This design was run with modified .lib files in place of the original ASAP7 PDK's. Gate delays, capacitances and power were changed (see the excerpt below), so these are not the results of the original ASAP7. The PDK's .lef, .gds and wire RC files are unchanged.

$ cat src/rtl/axi_lite_regbank_pkg.sv
// axi_lite_regbank_pkg
// Shared definitions for the AXI4-Lite register bank: response codes, the
// word-address offset, the write/read FSM state encodings and a byte-lane
// merge helper used when committing a strobed write.
// Optional feature macro used by the files importing this package:
// AXI_REGBANK_STATUS_EN (upper half of the register space becomes read-only
// status inputs).
package axi_lite_regbank_pkg;

  localparam logic [1:0] RESP_OKAY   = 2'b00;
  localparam logic [1:0] RESP_SLVERR = 2'b10;

  // Registers are 32-bit words, so the index starts above the byte offset.
  localparam int ADDR_LSB = 2;

  typedef enum logic [1:0] {
    W_IDLE      = 2'd0,
    W_WAIT_DATA = 2'd1,
    W_WAIT_ADDR = 2'd2,
    W_RESP      = 2'd3
  } wr_state_e;

  typedef enum logic {
    R_IDLE = 1'b0,
    R_RESP = 1'b1
  } rd_state_e;

  // Bytes whose strobe is set take the new value, the rest keep the old one.
  function automatic logic [31:0] apply_wstrb(input logic [31:0] old_val,
                                              input logic [31:0] new_val,
                                              input logic [3:0]  strb);
    logic [31:0] merged;
    for (int b = 0; b < 4; b++) begin
      merged[8*b +: 8] = strb[b] ? new_val[8*b +: 8] : old_val[8*b +: 8];
    end
    return merged;
  endfunction

endpackage

$ cat src/rtl/axi_lite_wr_capture.sv
// axi_lite_wr_capture
// Write-side half of the register bank. Accepts the AW and W channels
// independently, holds whichever half arrives first, and raises a commit
// strobe (with decoded index, in-range/writable flag, data and strobes) on the
// edge where the second half is accepted. Also owns the B channel.
// Ports:
//   clk, resetn          clock, asynchronous active-low reset
//   s_axi_aw*, s_axi_w*  write address / data channels
//   s_axi_b*             write response channel
//   commit               the current edge completes a write
//   commit_ok            target is in range and writable
//   commit_idx/data/strb decoded register index, write data and byte enables
// Macro AXI_REGBANK_STATUS_EN: indices in the upper half are not writable.
module axi_lite_wr_capture
  import axi_lite_regbank_pkg::*;
#(
  parameter int ADDR_WIDTH = 32,
  parameter int NUM_REGS   = 16
) (
  input  logic                         clk,
  input  logic                         resetn,
  input  logic [ADDR_WIDTH-1:0]        s_axi_awaddr,
  input  logic                         s_axi_awvalid,
  output logic                         s_axi_awready,
  input  logic [31:0]                  s_axi_wdata,
  input  logic [3:0]                   s_axi_wstrb,
  input  logic                         s_axi_wvalid,
  output logic                         s_axi_wready,
  output logic [1:0]                   s_axi_bresp,
  output logic                         s_axi_bvalid,
  input  logic                         s_axi_bready,
  output logic                         commit,
  output logic                         commit_ok,
  output logic [$clog2(NUM_REGS)-1:0]  commit_idx,
  output logic [31:0]                  commit_data,
  output logic [3:0]                   commit_strb
);

  localparam int IDX_W = $clog2(NUM_REGS);

  wr_state_e             state;
  logic                  awready_q;
  logic                  wready_q;
  logic                  bvalid_q;
  logic [1:0]            bresp_q;
  logic [ADDR_WIDTH-1:0] addr_q;
  logic [31:0]           data_q;
  logic [3:0]            strb_q;

  logic                  aw_hs;
  logic                  w_hs;
  logic                  have_aw;
  logic                  have_w;
  logic                  in_range;
  logic [ADDR_WIDTH-1:0] cur_addr;

  assign aw_hs   = s_axi_awvalid & awready_q;
  assign w_hs    = s_axi_wvalid & wready_q;
  assign have_aw = aw_hs | (state == W_WAIT_DATA);
  assign have_w  = w_hs | (state == W_WAIT_ADDR);
  assign commit  = have_aw & have_w;

  // A held half comes from the capture registers, a fresh one straight
  // from the bus, so a same-cycle AW+W pair commits without extra latency.
  assign cur_addr    = (state == W_WAIT_DATA) ? addr_q : s_axi_awaddr;
  assign commit_data = (state == W_WAIT_ADDR) ? data_q : s_axi_wdata;
  assign commit_strb = (state == W_WAIT_ADDR) ? strb_q : s_axi_wstrb;
  assign commit_idx  = cur_addr[IDX_W+ADDR_LSB-1:ADDR_LSB];
  assign in_range    = (cur_addr >> (IDX_W + ADDR_LSB)) == '0;

`ifdef AXI_REGBANK_STATUS_EN
  assign commit_ok = in_range & ~commit_idx[IDX_W-1];
`else
  assign commit_ok = in_range;
`endif

  // Write FSM: the state doubles as the "address held"/"data held" flags,
  // readies are registered so they rise one edge after reset release.
  always_ff @(posedge clk or negedge resetn) begin
    if (!resetn) begin
      state     <= W_IDLE;
      awready_q <= 1'b0;
      wready_q  <= 1'b0;
      bvalid_q  <= 1'b0;
      bresp_q   <= RESP_OKAY;
      addr_q    <= '0;
      data_q    <= '0;
      strb_q    <= '0;
    end else begin
      case (state)
        W_IDLE, W_WAIT_DATA, W_WAIT_ADDR: begin
          if (aw_hs) begin
            addr_q <= s_axi_awaddr;
          end
          if (w_hs) begin
            data_q <= s_axi_wdata;
            strb_q <= s_axi_wstrb;
          end
          if (commit) begin
            state     <= W_RESP;
            awready_q <= 1'b0;
            wready_q  <= 1'b0;
            bvalid_q  <= 1'b1;
            bresp_q   <= commit_ok ? RESP_OKAY : RESP_SLVERR;
          end else if (have_aw) begin
            state     <= W_WAIT_DATA;
            awready_q <= 1'b0;
            wready_q  <= 1'b1;
          end else if (have_w) begin
            state     <= W_WAIT_ADDR;
            awready_q <= 1'b1;
            wready_q  <= 1'b0;
          end else begin
            state     <= W_IDLE;
            awready_q <= 1'b1;
            wready_q  <= 1'b1;
          end
        end
        W_RESP: begin
          if (s_axi_bready) begin
            state     <= W_IDLE;
            bvalid_q  <= 1'b0;
            awready_q <= 1'b1;
            wready_q  <= 1'b1;
          end
        end
        default: state <= W_IDLE;
      endcase
    end
  end

  assign s_axi_awready = awready_q;
  assign s_axi_wready  = wready_q;
  assign s_axi_bvalid  = bvalid_q;
  assign s_axi_bresp   = bresp_q;

endmodule

$ cat src/rtl/axi_lite_regbank.sv
// axi_lite_regbank
// AXI4-Lite responder exposing NUM_REGS 32-bit control registers to fabric
// logic in parallel, with a one-cycle write strobe per register.
// Ports:
//   clk, resetn        clock, asynchronous active-low reset
//   s_axi_aw*/w*/b*    AXI4-Lite write channels (handled by axi_lite_wr_capture)
//   s_axi_ar*/r*       AXI4-Lite read channels
//   status_i           (only with AXI_REGBANK_STATUS_EN) read-only status words
//   reg_q              register i at reg_q[32*i+31:32*i]
//   reg_wr_pulse       bit i high for one cycle when register i is written
// Macro AXI_REGBANK_STATUS_EN: the upper NUM_REGS/2 indices read status_i,
// reject writes with SLVERR and show 0 on reg_q (requires NUM_REGS >= 4).
module axi_lite_regbank
  import axi_lite_regbank_pkg::*;
#(
  parameter int          ADDR_WIDTH  = 32,
  parameter int          NUM_REGS    = 16,
  parameter logic [31:0] RESET_VALUE = 32'h00000000
) (
  input  logic                     clk,
  input  logic                     resetn,
  input  logic [ADDR_WIDTH-1:0]    s_axi_awaddr,
  input  logic [2:0]               s_axi_awprot,
  input  logic                     s_axi_awvalid,
  output logic                     s_axi_awready,
  input  logic [31:0]              s_axi_wdata,
  input  logic [3:0]               s_axi_wstrb,
  input  logic                     s_axi_wvalid,
  output logic                     s_axi_wready,
  output logic [1:0]               s_axi_bresp,
  output logic                     s_axi_bvalid,
  input  logic                     s_axi_bready,
  input  logic [ADDR_WIDTH-1:0]    s_axi_araddr,
  input  logic [2:0]               s_axi_arprot,
  input  logic                     s_axi_arvalid,
  output logic                     s_axi_arready,
  output logic [31:0]              s_axi_rdata,
  output logic [1:0]               s_axi_rresp,
  output logic                     s_axi_rvalid,
  input  logic                     s_axi_rready,
`ifdef AXI_REGBANK_STATUS_EN
  input  logic [(NUM_REGS/2)*32-1:0] status_i,
`endif
  output logic [NUM_REGS*32-1:0]   reg_q,
  output logic [NUM_REGS-1:0]      reg_wr_pulse
);

  localparam int IDX_W = $clog2(NUM_REGS);
`ifdef AXI_REGBANK_STATUS_EN
  localparam int NUM_RW = NUM_REGS / 2;
`else
  localparam int NUM_RW = NUM_REGS;
`endif
  localparam int RW_W = $clog2(NUM_RW);

  logic             unused_prot;
  logic             commit;
  logic             commit_ok;
  logic [IDX_W-1:0] commit_idx;
  logic [31:0]      commit_data;
  logic [3:0]       commit_strb;
  logic [RW_W-1:0]  wr_rw_idx;

  logic [31:0]      regs_q [NUM_RW];

  rd_state_e        rd_state;
  logic             arready_q;
  logic             rvalid_q;
  logic [31:0]      rdata_q;
  logic [1:0]       rresp_q;
  logic [IDX_W-1:0] rd_idx;
  logic             rd_in_range;
  logic [31:0]      rd_word;

  assign unused_prot = ^{s_axi_awprot, s_axi_arprot};

  axi_lite_wr_capture #(
    .ADDR_WIDTH (ADDR_WIDTH),
    .NUM_REGS   (NUM_REGS)
  ) u_wr_capture (
    .clk           (clk),
    .resetn        (resetn),
    .s_axi_awaddr  (s_axi_awaddr),
    .s_axi_awvalid (s_axi_awvalid),
    .s_axi_awready (s_axi_awready),
    .s_axi_wdata   (s_axi_wdata),
    .s_axi_wstrb   (s_axi_wstrb),
    .s_axi_wvalid  (s_axi_wvalid),
    .s_axi_wready  (s_axi_wready),
    .s_axi_bresp   (s_axi_bresp),
    .s_axi_bvalid  (s_axi_bvalid),
    .s_axi_bready  (s_axi_bready),
    .commit        (commit),
    .commit_ok     (commit_ok),
    .commit_idx    (commit_idx),
    .commit_data   (commit_data),
    .commit_strb   (commit_strb)
  );

  // Writable indices all sit below NUM_RW, so the low bits address storage.
  assign wr_rw_idx = commit_idx[RW_W-1:0];

  // Register storage and write strobes; a rejected write changes nothing.
  always_ff @(posedge clk or negedge resetn) begin
    if (!resetn) begin
      for (int i = 0; i < NUM_RW; i++) begin
        regs_q[i] <= RESET_VALUE;
      end
      reg_wr_pulse <= '0;
    end else begin
      reg_wr_pulse <= '0;
      if (commit && commit_ok) begin
        regs_q[wr_rw_idx]        <= apply_wstrb(regs_q[wr_rw_idx], commit_data, commit_strb);
        reg_wr_pulse[commit_idx] <= 1'b1;
      end
    end
  end

  for (genvar g = 0; g < NUM_REGS; g++) begin : g_reg_q
    if (g < NUM_RW) begin : g_rw
      assign reg_q[32*g +: 32] = regs_q[g];
    end else begin : g_ro
      assign reg_q[32*g +: 32] = '0;
    end
  end

  assign rd_idx      = s_axi_araddr[IDX_W+ADDR_LSB-1:ADDR_LSB];
  assign rd_in_range = (s_axi_araddr >> (IDX_W + ADDR_LSB)) == '0;

`ifdef AXI_REGBANK_STATUS_EN
  logic [NUM_RW-1:0][31:0] status_arr;
  assign status_arr = status_i;
`endif

  // Read data selection; out-of-range addresses return zero.
  always_comb begin
    rd_word = '0;
    if (rd_in_range) begin
`ifdef AXI_REGBANK_STATUS_EN
      if (rd_idx[IDX_W-1]) begin
        rd_word = status_arr[rd_idx[RW_W-1:0]];
      end else begin
        rd_word = regs_q[rd_idx[RW_W-1:0]];
      end
`else
      rd_word = regs_q[rd_idx];
`endif
    end
  end

  // Read FSM: data is sampled on the AR handshake edge, so a write committing
  // on that same edge is not yet visible in this response.
  always_ff @(posedge clk or negedge resetn) begin
    if (!resetn) begin
      rd_state  <= R_IDLE;
      arready_q <= 1'b0;
      rvalid_q  <= 1'b0;
      rdata_q   <= '0;
      rresp_q   <= RESP_OKAY;
    end else begin
      if (rd_state == R_IDLE) begin
        if (s_axi_arvalid && arready_q) begin
          rd_state  <= R_RESP;
          arready_q <= 1'b0;
          rvalid_q  <= 1'b1;
          rdata_q   <= rd_word;
          rresp_q   <= rd_in_range ? RESP_OKAY : RESP_SLVERR;
        end else begin
          arready_q <= 1'b1;
        end
      end else if (s_axi_rready) begin
        rd_state  <= R_IDLE;
        arready_q <= 1'b1;
        rvalid_q  <= 1'b0;
      end
    end
  end

  assign s_axi_arready = arready_q;
  assign s_axi_rvalid  = rvalid_q;
  assign s_axi_rdata   = rdata_q;
  assign s_axi_rresp   = rresp_q;

endmodule

$ cat config.mk
export PLATFORM = asap7
export DESIGN_NAME = axi_lite_regbank
export DESIGN_NICKNAME = d
export VERILOG_FILES = /design/src/rtl/axi_lite_regbank_pkg.sv /design/src/rtl/axi_lite_wr_capture.sv /design/src/rtl/axi_lite_regbank.sv
export SDC_FILE = /design/constraint.sdc
export NUM_CORES = 1
export LEC_CHECK = 0
export ABC_AREA = 1
export BC_NLDM_LIB_FILES = /design/modified/asap7sc7p5t_AO_RVT_FF_nldm_211120.lib /design/modified/asap7sc7p5t_INVBUF_RVT_FF_nldm_220122.lib /design/modified/asap7sc7p5t_OA_RVT_FF_nldm_211120.lib /design/modified/asap7sc7p5t_SIMPLE_RVT_FF_nldm_211120.lib /design/modified/asap7sc7p5t_SEQ_RVT_FF_nldm_220123.lib
export BUFFER_PORTS_ARGS = -buffer_cell BUFx4_ASAP7_75t_R
export CAP_MARGIN = 30
export CORE_UTILIZATION = 33
export CORNER = BC
export DETAILED_ROUTE_END_ITERATION = 6
export SYNTH_ARGS = -nofsm -noshare
export SYNTH_HDL_FRONTEND = slang
export SYNTH_HIERARCHICAL = 1
export SYNTH_MINIMUM_KEEP_SIZE = 0
export SYNTH_SLANG_ARGS = --single-unit
$ cat constraint.sdc
# times in ps, capacitances in fF
create_clock -name clk -period 250 [get_ports clk]
set_input_delay 12.5 -clock clk [delete_from_list [all_inputs] [get_ports clk]]
set_output_delay 12.5 -clock clk [all_outputs]
set_load 0.5 [all_outputs]
$ cat asap7_excerpts/config.mk
# From asap7/config.mk (excerpt)
# The design's config.mk overrides what is set with ?=.
export DONT_USE_CELLS          = *x1p*_ASAP7* *xp*_ASAP7*
export DONT_USE_CELLS          += SDF* ICG*
export IO_PLACER_H             ?= M4
export IO_PLACER_V             ?= M5
export MIN_ROUTING_LAYER       ?= M2
export MIN_CLK_ROUTING_LAYER   ?= M4
export MAX_ROUTING_LAYER       ?= M7
$ cat asap7_excerpts/tech.lef
# From asap7/lef/asap7_tech_1x_201209.lef (excerpt)
LAYER M1
  TYPE ROUTING ;
  DIRECTION VERTICAL ;
  PITCH 0.036 ;
  WIDTH 0.018 ;
END M1
LAYER M2
  TYPE ROUTING ;
  DIRECTION HORIZONTAL ;
  WIDTH 0.018 ;
  PITCH 0.045 0.036 ;
END M2
LAYER M3
  TYPE ROUTING ;
  DIRECTION VERTICAL ;
  PITCH 0.036 ;
  WIDTH 0.018 ;
END M3
LAYER M4
  TYPE ROUTING ;
  DIRECTION HORIZONTAL ;
  PITCH 0.048 ;
  WIDTH 0.024 ;
END M4
LAYER M5
  TYPE ROUTING ;
  DIRECTION VERTICAL ;
  PITCH 0.048 ;
  WIDTH 0.024 ;
END M5
LAYER M6
  TYPE ROUTING ;
  DIRECTION HORIZONTAL ;
  PITCH 0.064 ;
  WIDTH 0.032 ;
END M6
LAYER M7
  TYPE ROUTING ;
  DIRECTION VERTICAL ;
  PITCH 0.064 ;
  WIDTH 0.032 ;
  TYPE ROUTING ;
  DIRECTION VERTICAL ;
END M7
# From asap7/lef/asap7sc7p5t_28_R_1x_220121a.lef (excerpt)
SITE asap7sc7p5t
  CLASS CORE ;
  SIZE 0.054 BY 0.270 ;
END asap7sc7p5t
$ cat asap7_excerpts/setRC.tcl
# From asap7/setRC.tcl (excerpt)
# Resistance in kohm and capacitance in fF, per um of wire. Final timing uses extracted values instead.
set_layer_rc -layer M2 -resistance 4.62311E-02 -capacitance 1.84542E-01
set_layer_rc -layer M3 -resistance 3.63251E-02 -capacitance 1.53955E-01
set_layer_rc -layer M4 -resistance 2.03083E-02 -capacitance 1.89434E-01
set_layer_rc -layer M5 -resistance 1.93005E-02 -capacitance 1.71593E-01
set_layer_rc -layer M6 -resistance 1.18619E-02 -capacitance 1.76146E-01
set_layer_rc -layer M7 -resistance 1.25311E-02 -capacitance 1.47030E-01
set_wire_rc -signal -resistance 3.23151E-02 -capacitance 1.73323E-01
set_wire_rc -clock -resistance 5.13971E-02 -capacitance 1.44549E-01
$ cat asap7_excerpts/modified/cells.lib
/* Modified .lib (not the original ASAP7 values) */
/* Excerpt of the modified library that the flow read. Cells: for some kinds of gate, the type with
   the most instances after synthesis of the first run. Some cells of the worst setup path after
   layout of the first run are included. Some of that path's arcs have their delay table, with only
   the index points near the path's slews and loads. Further tables are examples, with their first
   few index points only. All files have the units and conditions of the first. Everything else is
   left out. */
/* /design/modified/asap7sc7p5t_AO_RVT_FF_nldm_211120.lib (modified) */
library (asap7sc7p5t_AO_RVT_FF_nldm_211120) {
  delay_model : table_lookup;
  capacitive_load_unit (1,ff);
  leakage_power_unit : "1pW";
  time_unit : "1ps";
  voltage_unit : "1V";
  nom_voltage : 0.77;
  lu_table_template (delay_template_7x7_x1) {
    variable_1 : input_net_transition;
    variable_2 : total_output_net_capacitance;
  }
  cell (AO21x1_ASAP7_75t_R) {
    area : 0.08748;
    leakage_power () {
      value : 62.3315;
    }
    pin (Y) {
      direction : output;
      function : "(A1 * A2) + (B)";
    }
    pin (A1) {
      direction : input;
      capacitance : 0.75021;
    }
    pin (A2) {
      direction : input;
      capacitance : 0.767349;
    }
    pin (B) {
      direction : input;
      capacitance : 0.7677;
    }
  }
  cell (AOI21x1_ASAP7_75t_R) {
    area : 0.11664;
    pin (Y) {
      direction : output;
      function : "(!A1 * !B) + (!A2 * !B)";
      timing () {
        related_pin : "A1";
        timing_sense : negative_unate;
        timing_type : combinational;
        cell_fall (delay_template_7x7_x1) {
          index_1 ("10, 20");
          index_2 ("1.44, 2.88, 5.76");
          values ( \
            "5.08676, 6.69658, 9.8923", \
            "6.42246, 8.32739, 11.5597" \
          );
        }
      }
    }
    pin (A1) {
      direction : input;
      capacitance : 1.50015;
    }
    pin (A2) {
      direction : input;
      capacitance : 1.31862;
    }
    pin (B) {
      direction : input;
      capacitance : 1.50236;
    }
  }
}
/* /design/modified/asap7sc7p5t_INVBUF_RVT_FF_nldm_220122.lib (modified) */
library (asap7sc7p5t_INVBUF_RVT_FF_nldm_211120) {
  lu_table_template (delay_template_7x7_x1) {
    variable_1 : input_net_transition;
    variable_2 : total_output_net_capacitance;
  }
  cell (BUFx12f_ASAP7_75t_R) {
    area : 0.26244;
    pin (Y) {
      direction : output;
      function : "A";
      timing () {
        related_pin : "A";
        timing_sense : positive_unate;
        timing_type : combinational;
        cell_rise (delay_template_7x7_x1) {
          index_1 ("20, 40");
          index_2 ("11.52, 23.04, 46.08");
          values ( \
            "15.8895, 18.7926, 24.0738", \
            "18.9866, 21.9387, 27.2584" \
          );
        }
      }
    }
    pin (A) {
      direction : input;
      capacitance : 2.73184;
    }
  }
  cell (BUFx2_ASAP7_75t_R) {
    area : 0.0729;
    leakage_power () {
      value : 69.5829;
    }
    pin (Y) {
      direction : output;
      function : "A";
    }
    pin (A) {
      direction : input;
      capacitance : 0.605894;
    }
  }
  cell (INVx1_ASAP7_75t_R) {
    area : 0.04374;
    leakage_power () {
      value : 23.4837;
    }
    pin (Y) {
      direction : output;
      function : "!A";
    }
    pin (A) {
      direction : input;
      capacitance : 0.622182;
    }
  }
  cell (INVx8_ASAP7_75t_R) {
    area : 0.1458;
    pin (Y) {
      direction : output;
      function : "!A";
      timing () {
        related_pin : "A";
        timing_sense : negative_unate;
        timing_type : combinational;
        cell_rise (delay_template_7x7_x1) {
          index_1 ("20, 40");
          index_2 ("11.52, 23.04");
          values ( \
            "10.0369, 14.1202", \
            "13.2351, 18.6257" \
          );
        }
      }
    }
    pin (A) {
      direction : input;
      capacitance : 4.66046;
    }
  }
}
/* /design/modified/asap7sc7p5t_OA_RVT_FF_nldm_211120.lib (modified) */
library (asap7sc7p5t_OA_RVT_FF_nldm_211120) {
  lu_table_template (delay_template_7x7_x1) {
    variable_1 : input_net_transition;
    variable_2 : total_output_net_capacitance;
  }
  power_lut_template (power_template_7x7_x1) {
    variable_1 : input_transition_time;
    variable_2 : total_output_net_capacitance;
  }
  cell (OAI21x1_ASAP7_75t_R) {
    area : 0.11664;
    leakage_power () {
      value : 80.5856;
    }
    pin (Y) {
      direction : output;
      function : "(!A1 * !A2) + (!B)";
      timing () {
        related_pin : "A2";
        timing_sense : negative_unate;
        timing_type : combinational;
        cell_rise (delay_template_7x7_x1) {
          index_1 ("5, 10, 20");
          index_2 ("0.72, 1.44, 2.88, 5.76");
          values ( \
            "4.42104, 5.51023, 7.65258, 11.905", \
            "5.10223, 6.20687, 8.35873, 12.6173", \
            "6.16093, 7.42272, 9.7491, 14.0286" \
          );
        }
      }
      internal_power () {
        related_pin : "B";
        when : "(!A1 * A2)";
        rise_power (power_template_7x7_x1) {
          index_1 ("5, 10");
          index_2 ("0.72, 1.44");
          values ( \
            "0.587314, 0.59867", \
            "0.573708, 0.580561" \
          );
        }
      }
    }
    pin (A1) {
      direction : input;
      capacitance : 1.31356;
    }
    pin (A2) {
      direction : input;
      capacitance : 1.14366;
    }
    pin (B) {
      direction : input;
      capacitance : 1.46162;
    }
  }
}
/* /design/modified/asap7sc7p5t_SIMPLE_RVT_FF_nldm_211120.lib (modified) */
library (asap7sc7p5t_SIMPLE_RVT_FF_nldm_250407) {
  lu_table_template (delay_template_7x7) {
    variable_1 : input_net_transition;
    variable_2 : total_output_net_capacitance;
  }
  power_lut_template (power_template_7x7) {
    variable_1 : input_transition_time;
    variable_2 : total_output_net_capacitance;
  }
  cell (AND3x1_ASAP7_75t_R) {
    area : 0.08748;
    cell_leakage_power : 85.1166;
    leakage_power () {
      value : 85.1166;
    }
    pin (Y) {
      direction : output;
      function : "(A * B * C)";
      timing () {
        related_pin : "A";
        timing_sense : positive_unate;
        timing_type : combinational;
        cell_rise (delay_template_7x7) {
          index_1 ("5, 10, 20");
          index_2 ("0.72, 1.44, 2.88");
          values ( \
            "11.8655, 13.7939, 17.0868", \
            "12.8114, 14.7291, 18.0169", \
            "14.6865, 16.6143, 19.9124" \
          );
        }
      }
    }
    pin (A) {
      direction : input;
      capacitance : 0.56839;
    }
    pin (B) {
      direction : input;
      capacitance : 0.532829;
    }
    pin (C) {
      direction : input;
      capacitance : 0.561513;
    }
  }
  cell (NAND2x1_ASAP7_75t_R) {
    area : 0.08748;
    cell_leakage_power : 54.7671;
    leakage_power () {
      value : 54.7671;
    }
    pin (Y) {
      direction : output;
      function : "(!A) + (!B)";
      internal_power () {
        related_pin : "B";
        rise_power (power_template_7x7) {
          index_1 ("5, 10, 20");
          index_2 ("0.72, 1.44, 2.88");
          values ( \
            "0.32115, 0.351121, 0.378543", \
            "0.292908, 0.318911, 0.349155", \
            "0.282923, 0.298479, 0.319348" \
          );
        }
      }
    }
    pin (A) {
      direction : input;
      capacitance : 1.13293;
    }
    pin (B) {
      direction : input;
      capacitance : 1.13458;
    }
  }
  cell (NAND2x2_ASAP7_75t_R) {
    area : 0.1458;
    pin (Y) {
      direction : output;
      function : "(!A) + (!B)";
      timing () {
        related_pin : "A";
        timing_sense : negative_unate;
        timing_type : combinational;
        cell_rise (delay_template_7x7) {
          index_1 ("10, 20");
          index_2 ("2.88, 5.76, 11.52");
          values ( \
            "11.1509, 15.0135, 22.5829", \
            "14.3618, 18.3916, 25.9847" \
          );
        }
      }
    }
    pin (A) {
      direction : input;
      capacitance : 2.20404;
    }
    pin (B) {
      direction : input;
      capacitance : 2.33285;
    }
  }
  cell (NOR2x1_ASAP7_75t_R) {
    area : 0.08748;
    cell_leakage_power : 50.0015;
    leakage_power () {
      value : 50.0015;
    }
    pin (Y) {
      direction : output;
      function : "(!A * !B)";
      timing () {
        related_pin : "B";
        timing_sense : negative_unate;
        timing_type : combinational;
        cell_fall (delay_template_7x7) {
          index_1 ("20, 40, 80, 160");
          index_2 ("0.72, 1.44");
          values ( \
            "7.84116, 10.1696", \
            "9.89342, 12.92", \
            "12.6084, 16.5904", \
            "16.2428, 21.4926" \
          );
        }
      }
    }
    pin (A) {
      direction : input;
      capacitance : 1.07855;
    }
    pin (B) {
      direction : input;
      capacitance : 1.09315;
    }
  }
  cell (OR3x1_ASAP7_75t_R) {
    area : 0.08748;
    cell_leakage_power : 60.4296;
    leakage_power () {
      value : 60.4296;
    }
    pin (Y) {
      direction : output;
      function : "(A) + (B) + (C)";
      timing () {
        related_pin : "C";
        timing_sense : positive_unate;
        timing_type : combinational;
        cell_fall (delay_template_7x7) {
          index_1 ("10, 20");
          index_2 ("2.88, 5.76");
          values ( \
            "17.0232, 21.6028", \
            "18.0728, 22.6564" \
          );
        }
      }
    }
    pin (A) {
      direction : input;
      capacitance : 0.705991;
    }
    pin (B) {
      direction : input;
      capacitance : 0.662242;
    }
    pin (C) {
      direction : input;
      capacitance : 0.697969;
    }
  }
  cell (TIEHIx1_ASAP7_75t_R) {
    area : 0.04374;
    cell_leakage_power : 0.778361;
    leakage_power () {
      value : 0.778361;
    }
    pin (H) {
      direction : output;
      function : "1";
    }
  }
}
/* /design/modified/asap7sc7p5t_SEQ_RVT_FF_nldm_220123.lib (modified) */
library (asap7sc7p5t_SEQ_RVT_FF_nldm_220123) {
  lu_table_template (delay_template_7x7) {
    variable_1 : input_net_transition;
    variable_2 : total_output_net_capacitance;
  }
  power_lut_template (passive_power_template_7x1) {
    variable_1 : input_transition_time;
  }
  cell (DFFASRHQNx1_ASAP7_75t_R) {
    area : 0.37908;
    leakage_power () {
      value : 162.07;
    }
    pin (QN) {
      direction : output;
      function : "IQN";
      timing () {
        related_pin : "CLK";
        timing_sense : non_unate;
        timing_type : rising_edge;
        cell_rise (delay_template_7x7) {
          index_1 ("5, 10, 20");
          index_2 ("1.44, 2.88");
          values ( \
            "30.3569, 34.7291", \
            "31.5007, 35.8751", \
            "33.5319, 37.9058" \
          );
        }
      }
    }
    pin (CLK) {
      direction : input;
      capacitance : 0.432711;
      internal_power () {
        when : "(!D * !RESETN * !SETN * !QN)";
        rise_power (passive_power_template_7x1) {
          index_1 ("5, 10");
          values ( \
            "0.31443, 0.30988" \
          );
        }
      }
    }
    pin (D) {
      direction : input;
      capacitance : 0.536149;
    }
    pin (RESETN) {
      direction : input;
      capacitance : 0.690502;
    }
    pin (SETN) {
      direction : input;
      capacitance : 1.00144;
    }
    ff (IQN,IQNN) {
      clear : "!SETN";
      clocked_on : "CLK";
      next_state : "!D";
      preset : "!RESETN";
    }
  }
}
(results with the modified .lib)
# == Cells and area after synthesis of the first run, for the excerpt's cell types ==
# synth_cells_by_type
cell,n,total_area_um2
OAI21x1,996,116.173
DFFASRHQNx1,636,241.095
NAND2x1,627,54.850
INVx1,592,25.894
NOR2x1,572,50.039
AO21x1,269,23.532
BUFx2,229,16.694
AOI21x1,224,26.127
OR3x1,68,5.949
AND3x1,50,4.374
NAND2x2,4,0.583
TIEHIx1,2,0.087
other types (18),435,48.624
total,4704,614.022

# == Worst setup path after layout of the first run, arc by arc ==
# With extracted wires. A load is pins plus wire; the timer also models wire resistance, so a delay can differ from the table's value at that load.
# layout_path_start
path_type,register -> register
launch_clock_arrival_ps,66.7
# layout_path_arcs
cell,pins,edges,input_wire_delay_ps,in_slew_ps,fanout,output_load_fF,cell_delay_ps,out_arrival_ps
DFFASRHQNx1,CLK -> QN,rise -> rise,0.0,13.8,2,2.29,34.8,101.4
INVx2,A -> Y,rise -> fall,0.3,18.1,3,4.22,9.6,111.3
NAND2x2,A -> Y,fall -> rise,0.4,13.1,5,6.22,16.2,127.9
NOR2x1,B -> Y,rise -> fall,1.1,26.1,1,0.83,8.8,137.8
AO21x2,B -> Y,fall -> fall,0.1,10.0,6,15.39,16.2,154.0
INVx8,A -> Y,fall -> rise,6.6,32.9,12,17.80,11.9,172.5
BUFx12f,A -> Y,rise -> rise,5.9,28.8,27,41.25,17.6,196.1
NOR2x1,B -> Y,rise -> fall,21.4,70.3,1,1.25,14.7,232.1
OAI21x1,A2 -> Y,fall -> rise,0.1,17.7,1,1.75,7.6,239.8
AOI21x1,A1 -> Y,rise -> fall,0.2,10.9,1,3.41,7.1,247.2
OR3x1,C -> Y,fall -> fall,0.9,12.1,1,4.32,18.8,266.9
OAI21x1,A1 -> Y,fall -> rise,1.5,18.1,3,6.41,14.5,282.9
BUFx6f,A -> Y,rise -> rise,2.5,27.2,7,10.04,17.3,302.8
OAI21x1,A2 -> Y,rise -> fall,2.7,15.9,1,0.81,4.6,310.1
# layout_path_end
t_arrival_ps,310.2
required_time_ps,306.6
slack_ps,-3.6

(results with the modified .lib)
==> out/qor.csv, run 1 <==
metric,value,unit
status,finished with violations,
failing checks,negative setup slack,
number of global-route vias before repair,45200,
Skew-Pair Late Insertion Delay,67,ps
CTS tree,done,
Mapped Area,614,um^2
clock transition at the registers of the reported paths,19,ps
Crit path top cell by count,OAI21x1,
Worst-Margin Slew,213,ps
crit path launch type,flip-flop,
Post-Place Cells,6412,
Max Clock Skew,10.1,ps
CP peak stage delay,35,ps
die width,45.1,um
worst setup margin,-3.64,ps
"Req. time, crit path",307,ps
DR vias/cell,7.72,
WHS Endpoint,s_axi_rdata[7],
Total Neg Setup Slack,-47.5,ps
initial DRC count,933,
FMAX,3940,MHz
kind of path behind the tightest hold check,in2reg,
core box area,0.00185,mm^2
critical-path maximum fanout,27,
Finished Layout Cells,6900,
unrepaired setup endpoints after global routing,true,
Initial Util,33.2,%
count of final hold-check violations,0,
Hold Path Origin,s_axi_araddr[3],
Mapped Cells,4704,
Rows,159,
share of the yosys chip area belonging to registers,39.3,%
Worst Reg2Reg Path Length in Cells,13,
I/O pins,682,
Setup WS pre-CTS,-5.44,ps
Worst R2R Setup Slack,-4,ps
CTS sink count,636,
Hold Slack,8.69,ps
Routed WL,23.4,mm
Worst R2R Start,u_wr_capture/state[0],
hpwl dp,17.8,mm
layout cell share with drive strength beyond 1,26.9,%
drt drc,0,
worst vdd ir,9.40,mV
"Primary FF master, synth",DFFASRHQNx1,
global-route wire length before repair,32.3,mm
Routed Antenna Nets,0,
Nets,6590,
number of port buffers,669,
fin crit share,101,%
LEAKAGE,369,nW
first drt pass iteration count,5,
Area Overhead vs Synth,27.6,%
"Slew Viols, Final",0,
CTS Buf Count,36,
Power Density,16000,mW/mm^2
crit path max-delay cell type,DFFASRHQNx1,
CP Buf/Inv Count,4,
post-synthesis async set-or-reset flop share,100,%
mean routed wirelength per cell,3.39,um
Slew HR,33.5,%
r2r endpoint,reg_q[21],
global route overflow,0,
vias,53300,
GRT Overall Usage,13.4,%
CTS max path bufs,3,
GPL Wtd Cong,0.603,
Tmin final,254,ps
largest net degree at the start of global routing,86,
Die ar.,0.00204,mm^2
Seq cells post-synth,636,
CP cell instances,"INVx2, NAND2x2, NOR2x1, AO21x2, INVx8, BUFx12f, NOR2x1, OAI21x1, AOI21x1, OR3x1, OAI21x1, BUFx6f, OAI21x1",
Critical Path End Type,flip-flop,
diode count,0,
chip height,45.1,um
Worst Path Arrival,310,ps
CTS Root Cell,BUFx16f,
hold path depth,9,
critical path startpoint,u_wr_capture/state[0],
Synth Area per Inst,0.131,um^2
htree depth,2,
library cells used by synthesis,30,
Setup CP Type,reg2reg,
synth warn,33,
endpoints failing setup,28,
"CP delay by family, top",simple AND/OR/NAND/NOR gates,
max-cap check violation count,0,
cell type report:
class / instances / area [um^2]
tie: 638 / 27.9
timing repair buffer: 1479 / 143
clock buffer: 52 / 17.6
tap: 398 / 11.6
inverter: 613 / 27.4
clock inverter: 11 / 1.21
fill: 9401 / 1070
sequential: 636 / 241
multi-input combinational: 3073 / 313
metrics by stage:
step                      area [um^2]  power (W)  utilization [%]
after CTS                         780     0.0124             42.2
after global routing              784     0.0129             42.4
final                             784     0.0126             42.4
after global placement            731    0.00868             39.5
after detailed placement          731    0.00870             39.5
after floorplan                   642    0.00721                -
worst max path at each step:
stage / to / cells after the start
finish: reg_q[21] / 13
global route: reg_q[248] / 12
CTS: reg_q[407] / 13
detailed placement: reg_q[407] / 13
global placement: reg_q[503] / 13
floorplan: reg_q[36] / 14
sequential cells by signal, indices dropped and copies added (netlist names):
name                        flops
reg_q                         512
u_wr_capture/data_q            32
s_axi_rvalid                    1
u_wr_capture/strb_q             4
s_axi_arready                   1
s_axi_rresp                     1
rd_state                        1
u_wr_capture/s_axi_awready      1
u_wr_capture/s_axi_bvalid       1
reg_wr_pulse                   16
u_wr_capture/addr_q            30
u_wr_capture/s_axi_bresp        1
u_wr_capture/state              2
u_wr_capture/s_axi_wready       1
s_axi_rdata                    32
Yosys cell counts, drive strengths merged, types with 6 or more instances:
| master | count | area, um^2 |
|---|---|---|
| AND3 | 50 | 4.37 |
| OR4 | 6 | 0.612 |
| OR2 | 37 | 3.24 |
| OAI21 | 996 | 116 |
| OA21 | 65 | 6.63 |
| AO221 | 32 | 4.67 |
| BUF | 378 | 33.3 |
| NAND2 | 631 | 55.4 |
| DFFASRHQN | 636 | 241 |
| OR3 | 68 | 5.95 |
| AOI21 | 224 | 26.1 |
| NOR2 | 578 | 50.9 |
| AOI22 | 68 | 9.91 |
| AO21 | 269 | 23.5 |
| INV | 613 | 27.3 |
| AND2 | 43 | 3.76 |
cells in the final DEF, fill, tap and decap left out, drive strengths merged:
cell,n
AND2,43
AND3,50
AND4,3
AO21,269
AO221,32
AOI21,224
AOI211,3
AOI22,68
BUF,1531
CKINVDC,1
DFFASRHQN,636
INV,623
NAND2,631
NOR2,578
OA21,65
OAI21,996
OR2,37
OR3,68
OR4,6
TIEHI,636
TIELO,2
report_power, final:
part | internal, W | leakage, nW | switching [W]
clock | 0.00193 | 14.8 | 0.00139
sequential | 0.00244 | 54.7 | 0.000192
combinational | 0.00223 | 299 | 0.00438
total | 0.00661 | 369 | 0.00596
tightest hold or removal path, stage by stage:
cell     delay (ps)
BUFx2             9
BUFx4            21
AOI21x1           6
OAI21x1           3
AOI21x1           4
NOR2x1            6
OR3x1             7
OAI21x1           3
BUFx2            11
what timing repair did:
item | 4_1_cts | 5_1_grt
endpoints found under the setup margin | 160 | 358
hold buffers | 411 | 0
setup buffers | 0 | 15
pin swaps | 0 | 3
hold endpoints to repair | 889 | 0
gates resized for setup | 9 | 55
routing by layer:
layer  up-vias  global-route usage (%)  routed length, um
M6           6                  0.0569                  9
M3        4259                    25.7              10800
M2       30500                    32.6               8700
M1       18000                       -                  -
M5           6                    2.40                706
M7           -                 0.00810                  0
M4         565                    4.92               3190
kinds of logic (layout without fill, tap and decap cells):
group / Yosys count / after routing / share of synthesized area, %
AND/OR/NAND/NOR: 1416 / 1416 / 20.3
AO/OA/AOI/OAI: 1657 / 1657 / 30.5
flip-flops: 636 / 636 / 39.3
buffers and inverters: 991 / 2155 / 9.87
other: 4 / 638 / 0.0285
Note: power is estimated with default switching activity, not from simulation.
==> run 2, diff against run 1 <==
==> constraint.sdc (replaced) <==
# times in ps, capacitances in fF
create_clock -name clk -period 320 [get_ports clk]
set_input_delay 16 -clock clk [delete_from_list [all_inputs] [get_ports clk]]
set_output_delay 16 -clock clk [all_outputs]
set_load 0.5 [all_outputs]
(results with the modified .lib)
==> out/qor.csv, run 2 (synthesis gave the netlist of run 1 again) <==
metric,value,unit,change
layout cell share with drive strength beyond 1,24.3,%,was 26.9%
Nets,6390,,was 6590
M2 usage,31.7,%,was 32.6%
Setup CP Type,reg2reg,,unchanged
Power Density,12300,mW/mm^2,was 16000 mW/mm^2
CP peak stage delay,34,ps,was 35 ps
number of flip-flops in the largest register,512,,unchanged
max-cap check violation count,0,,unchanged
kind of path behind the tightest hold check,in2async,,was in2reg
Tmin final,307,ps,was 254 ps
CTS Root Cell,BUFx16f,,unchanged
Finished Cell Area,763,um^2,was 784 um^2
Area Overhead vs Synth,24.2,%,was 27.6%
Routed M4 length,3.10,mm,was 3.19 mm
"commonest non-fill, non-tap cell in the layout",OAI21x1,,unchanged
core box area,0.00185,mm^2,unchanged
chip height,45.1,um,unchanged
I/O pins,682,,unchanged
unrepaired setup endpoints after global routing,false,,was true
LEAKAGE,349,nW,was 369 nW
Pwr Total,0.00934,W,was 0.0126 W
"Req. time, crit path",377,ps,was 307 ps
worst setup margin,13.4,ps,was -3.64 ps
M2 Wirelength,8.59,mm,was 8.70 mm
M3 wire len,10.7,mm,was 10.8 mm
Routed Antenna Nets,0,,unchanged
Worst-Margin Slew,318,ps,was 213 ps
vias,52600,,was 53300
number of port buffers,669,,unchanged
Top Usage Layer GRT,M2,,unchanged
"Slew Viols, Final",0,,unchanged
Rows,159,,unchanged
routing usage on M4,5.03,%,was 4.92%
FMAX,3260,MHz,was 3940 MHz
Die ar.,0.00204,mm^2,unchanged
most frequent cells in the layout,"OAI21x1 (996), BUFx4 (667), DFFASRHQNx1 (636), TIEHIx1 (636), NAND2x1 (624)",,"was OAI21x1 (996), BUFx4 (668), DFFASRHQNx1 (636), TIEHIx1 (636), NAND2x1 (616)"
number of global-route vias before repair,44000,,was 45200
DR vias/cell,7.84,,was 7.72
CTS Buf Count,37,,was 36
clock transition at the registers of the reported paths,12,ps,was 19 ps
CP Buf/Inv Count,5,,was 4
mean routed wirelength per cell,3.43,um,was 3.39 um
initial DRC count,1039,,was 933
endpoints failing setup,0,,was 28
Setup WS pre-CTS,8.02,ps,was -5.44 ps
"CP delay by family, top",simple AND/OR/NAND/NOR gates,,unchanged
CTS tree,done,,unchanged
hpwl dp,16.8,mm,was 17.8 mm
status,"finished, final reports clean",,was finished with violations
largest net degree at the start of global routing,94,,was 86
CP cell instances,"INVx2, NAND2x1, NOR2x1, AO21x2, INVx5, NOR2x2, BUFx3, INVx1, OR4x2, BUFx3, NAND2x1, OAI21x1",,"was INVx2, NAND2x2, NOR2x1, AO21x2, INVx8, BUFx12f, NOR2x1, OAI21x1, AOI21x1, OR3x1, OAI21x1, BUFx6f, OAI21x1"
crit path max-delay cell type,DFFASRHQNx1,,unchanged
drt drc,0,,unchanged
fin crit share,95.8,%,was 101%
Slew HR,0.715,%,was 33.5%
Routed WL,23.0,mm,was 23.4 mm
CTS max path bufs,3,,unchanged
first drt pass iteration count,4,,was 5
GRT Overall Usage,13.1,%,was 13.4%
DP Area,713,um^2,was 731 um^2
diode count,0,,unchanged
critical-path maximum fanout,19,,was 27
die width,45.1,um,unchanged
Worst Path Arrival,363,ps,was 310 ps
Total Neg Setup Slack,0,ps,was -47.5 ps
Skew-Pair Late Insertion Delay,67,ps,about the same
Critical Path End Type,flip-flop,,unchanged
global-route wire length before repair,31.7,mm,was 32.3 mm
worst vdd ir,8.58,mV,was 9.40 mV
M3 Use GR,25.5,%,was 25.7%
CTS sink count,636,,unchanged
Initial Util,33.2,%,unchanged
htree depth,2,,unchanged
Max Clock Skew,9.88,ps,was 10.1 ps
crit path launch type,flip-flop,,unchanged
GPL Wtd Cong,0.596,,was 0.603
global route overflow,0,,unchanged
count of final hold-check violations,0,,unchanged
## run 2: worst paths after layout
| path | from | to | slack [ps] | cells past startpoint |
|---|---|---|---|---|
| worst max-delay path | u_wr_capture/state[0] | reg_q[53] | 13 | 12 |
| worst min-delay path | resetn | u_wr_capture/data_q[29] | 13 | 5 |
| worst max register to register | u_wr_capture/state[0] | reg_q[53] | 13 | 12 |
| worst min register to register | s_axi_arready | s_axi_arready | 30 | 1 |
| max in group asynchronous | resetn | reg_q[38] | 144 | 6 |
| min in group clk | s_axi_araddr[2] | s_axi_rdata[8] | 14 | 6 |
## run 2: timing repair
item	in CTS	in global routing
hold buffers	381	0
setup buffers	0	1
gates resized for setup	1	0
endpoints found under the hold margin	812	0
setup endpoints to repair	4	72
## run 2: where the power goes
group / switching [W] / total [W] / internal [W] / leakage (nW)
Combinational: 0.00328 / 0.00453 / 0.00124 / 279
Sequential: 0.000148 / 0.00206 / 0.00191 / 54.7
Clock: 0.00114 / 0.00276 / 0.00162 / 16.2
## run 2: per-stage QoR
stage | hold WS, ps | cells | utilization (%)
after floorplan | 3.32 | 5338 | -
after global placement | 22.1 | 6252 | 38.6
after detailed placement | 21.6 | 6252 | 38.6
after CTS | 0.0687 | 6701 | 41.2
after global routing | 10.5 | 6704 | 41.2
final | 12.9 | 6704 | 41.2
## run 2: final cells by class
cell class                      instances  area (um^2)
Tap cell                              398         11.6
Clock inverter                         19         2.38
Fill cell                            9321         1090
Multi-Input combinational cell       3073          312
Tie cell                              638         27.9
Timing Repair Buffer                 1278          122
Clock buffer                           49         18.4
Inverter                              613         27.3
Sequential cell                       636          241
## run 2: worst reg2reg max path, stage delays in order (launching register included)
cell and delay [ps]:
DFFASRHQNx1 34, INVx2 12, NAND2x1 20, NOR2x1 12, AO21x2 18, INVx5 33, NOR2x2 21, BUFx3 30
INVx1 12, OR4x2 29, BUFx3 29, NAND2x1 42, OAI21x1 6
## run 2: layer usage
metal	part of all wire (%)	vias up
M7	0	-
M6	0.0087	0
M5	2.7	4
M4	13	548
M3	47	4215
M2	37	30200
M1	-	17600
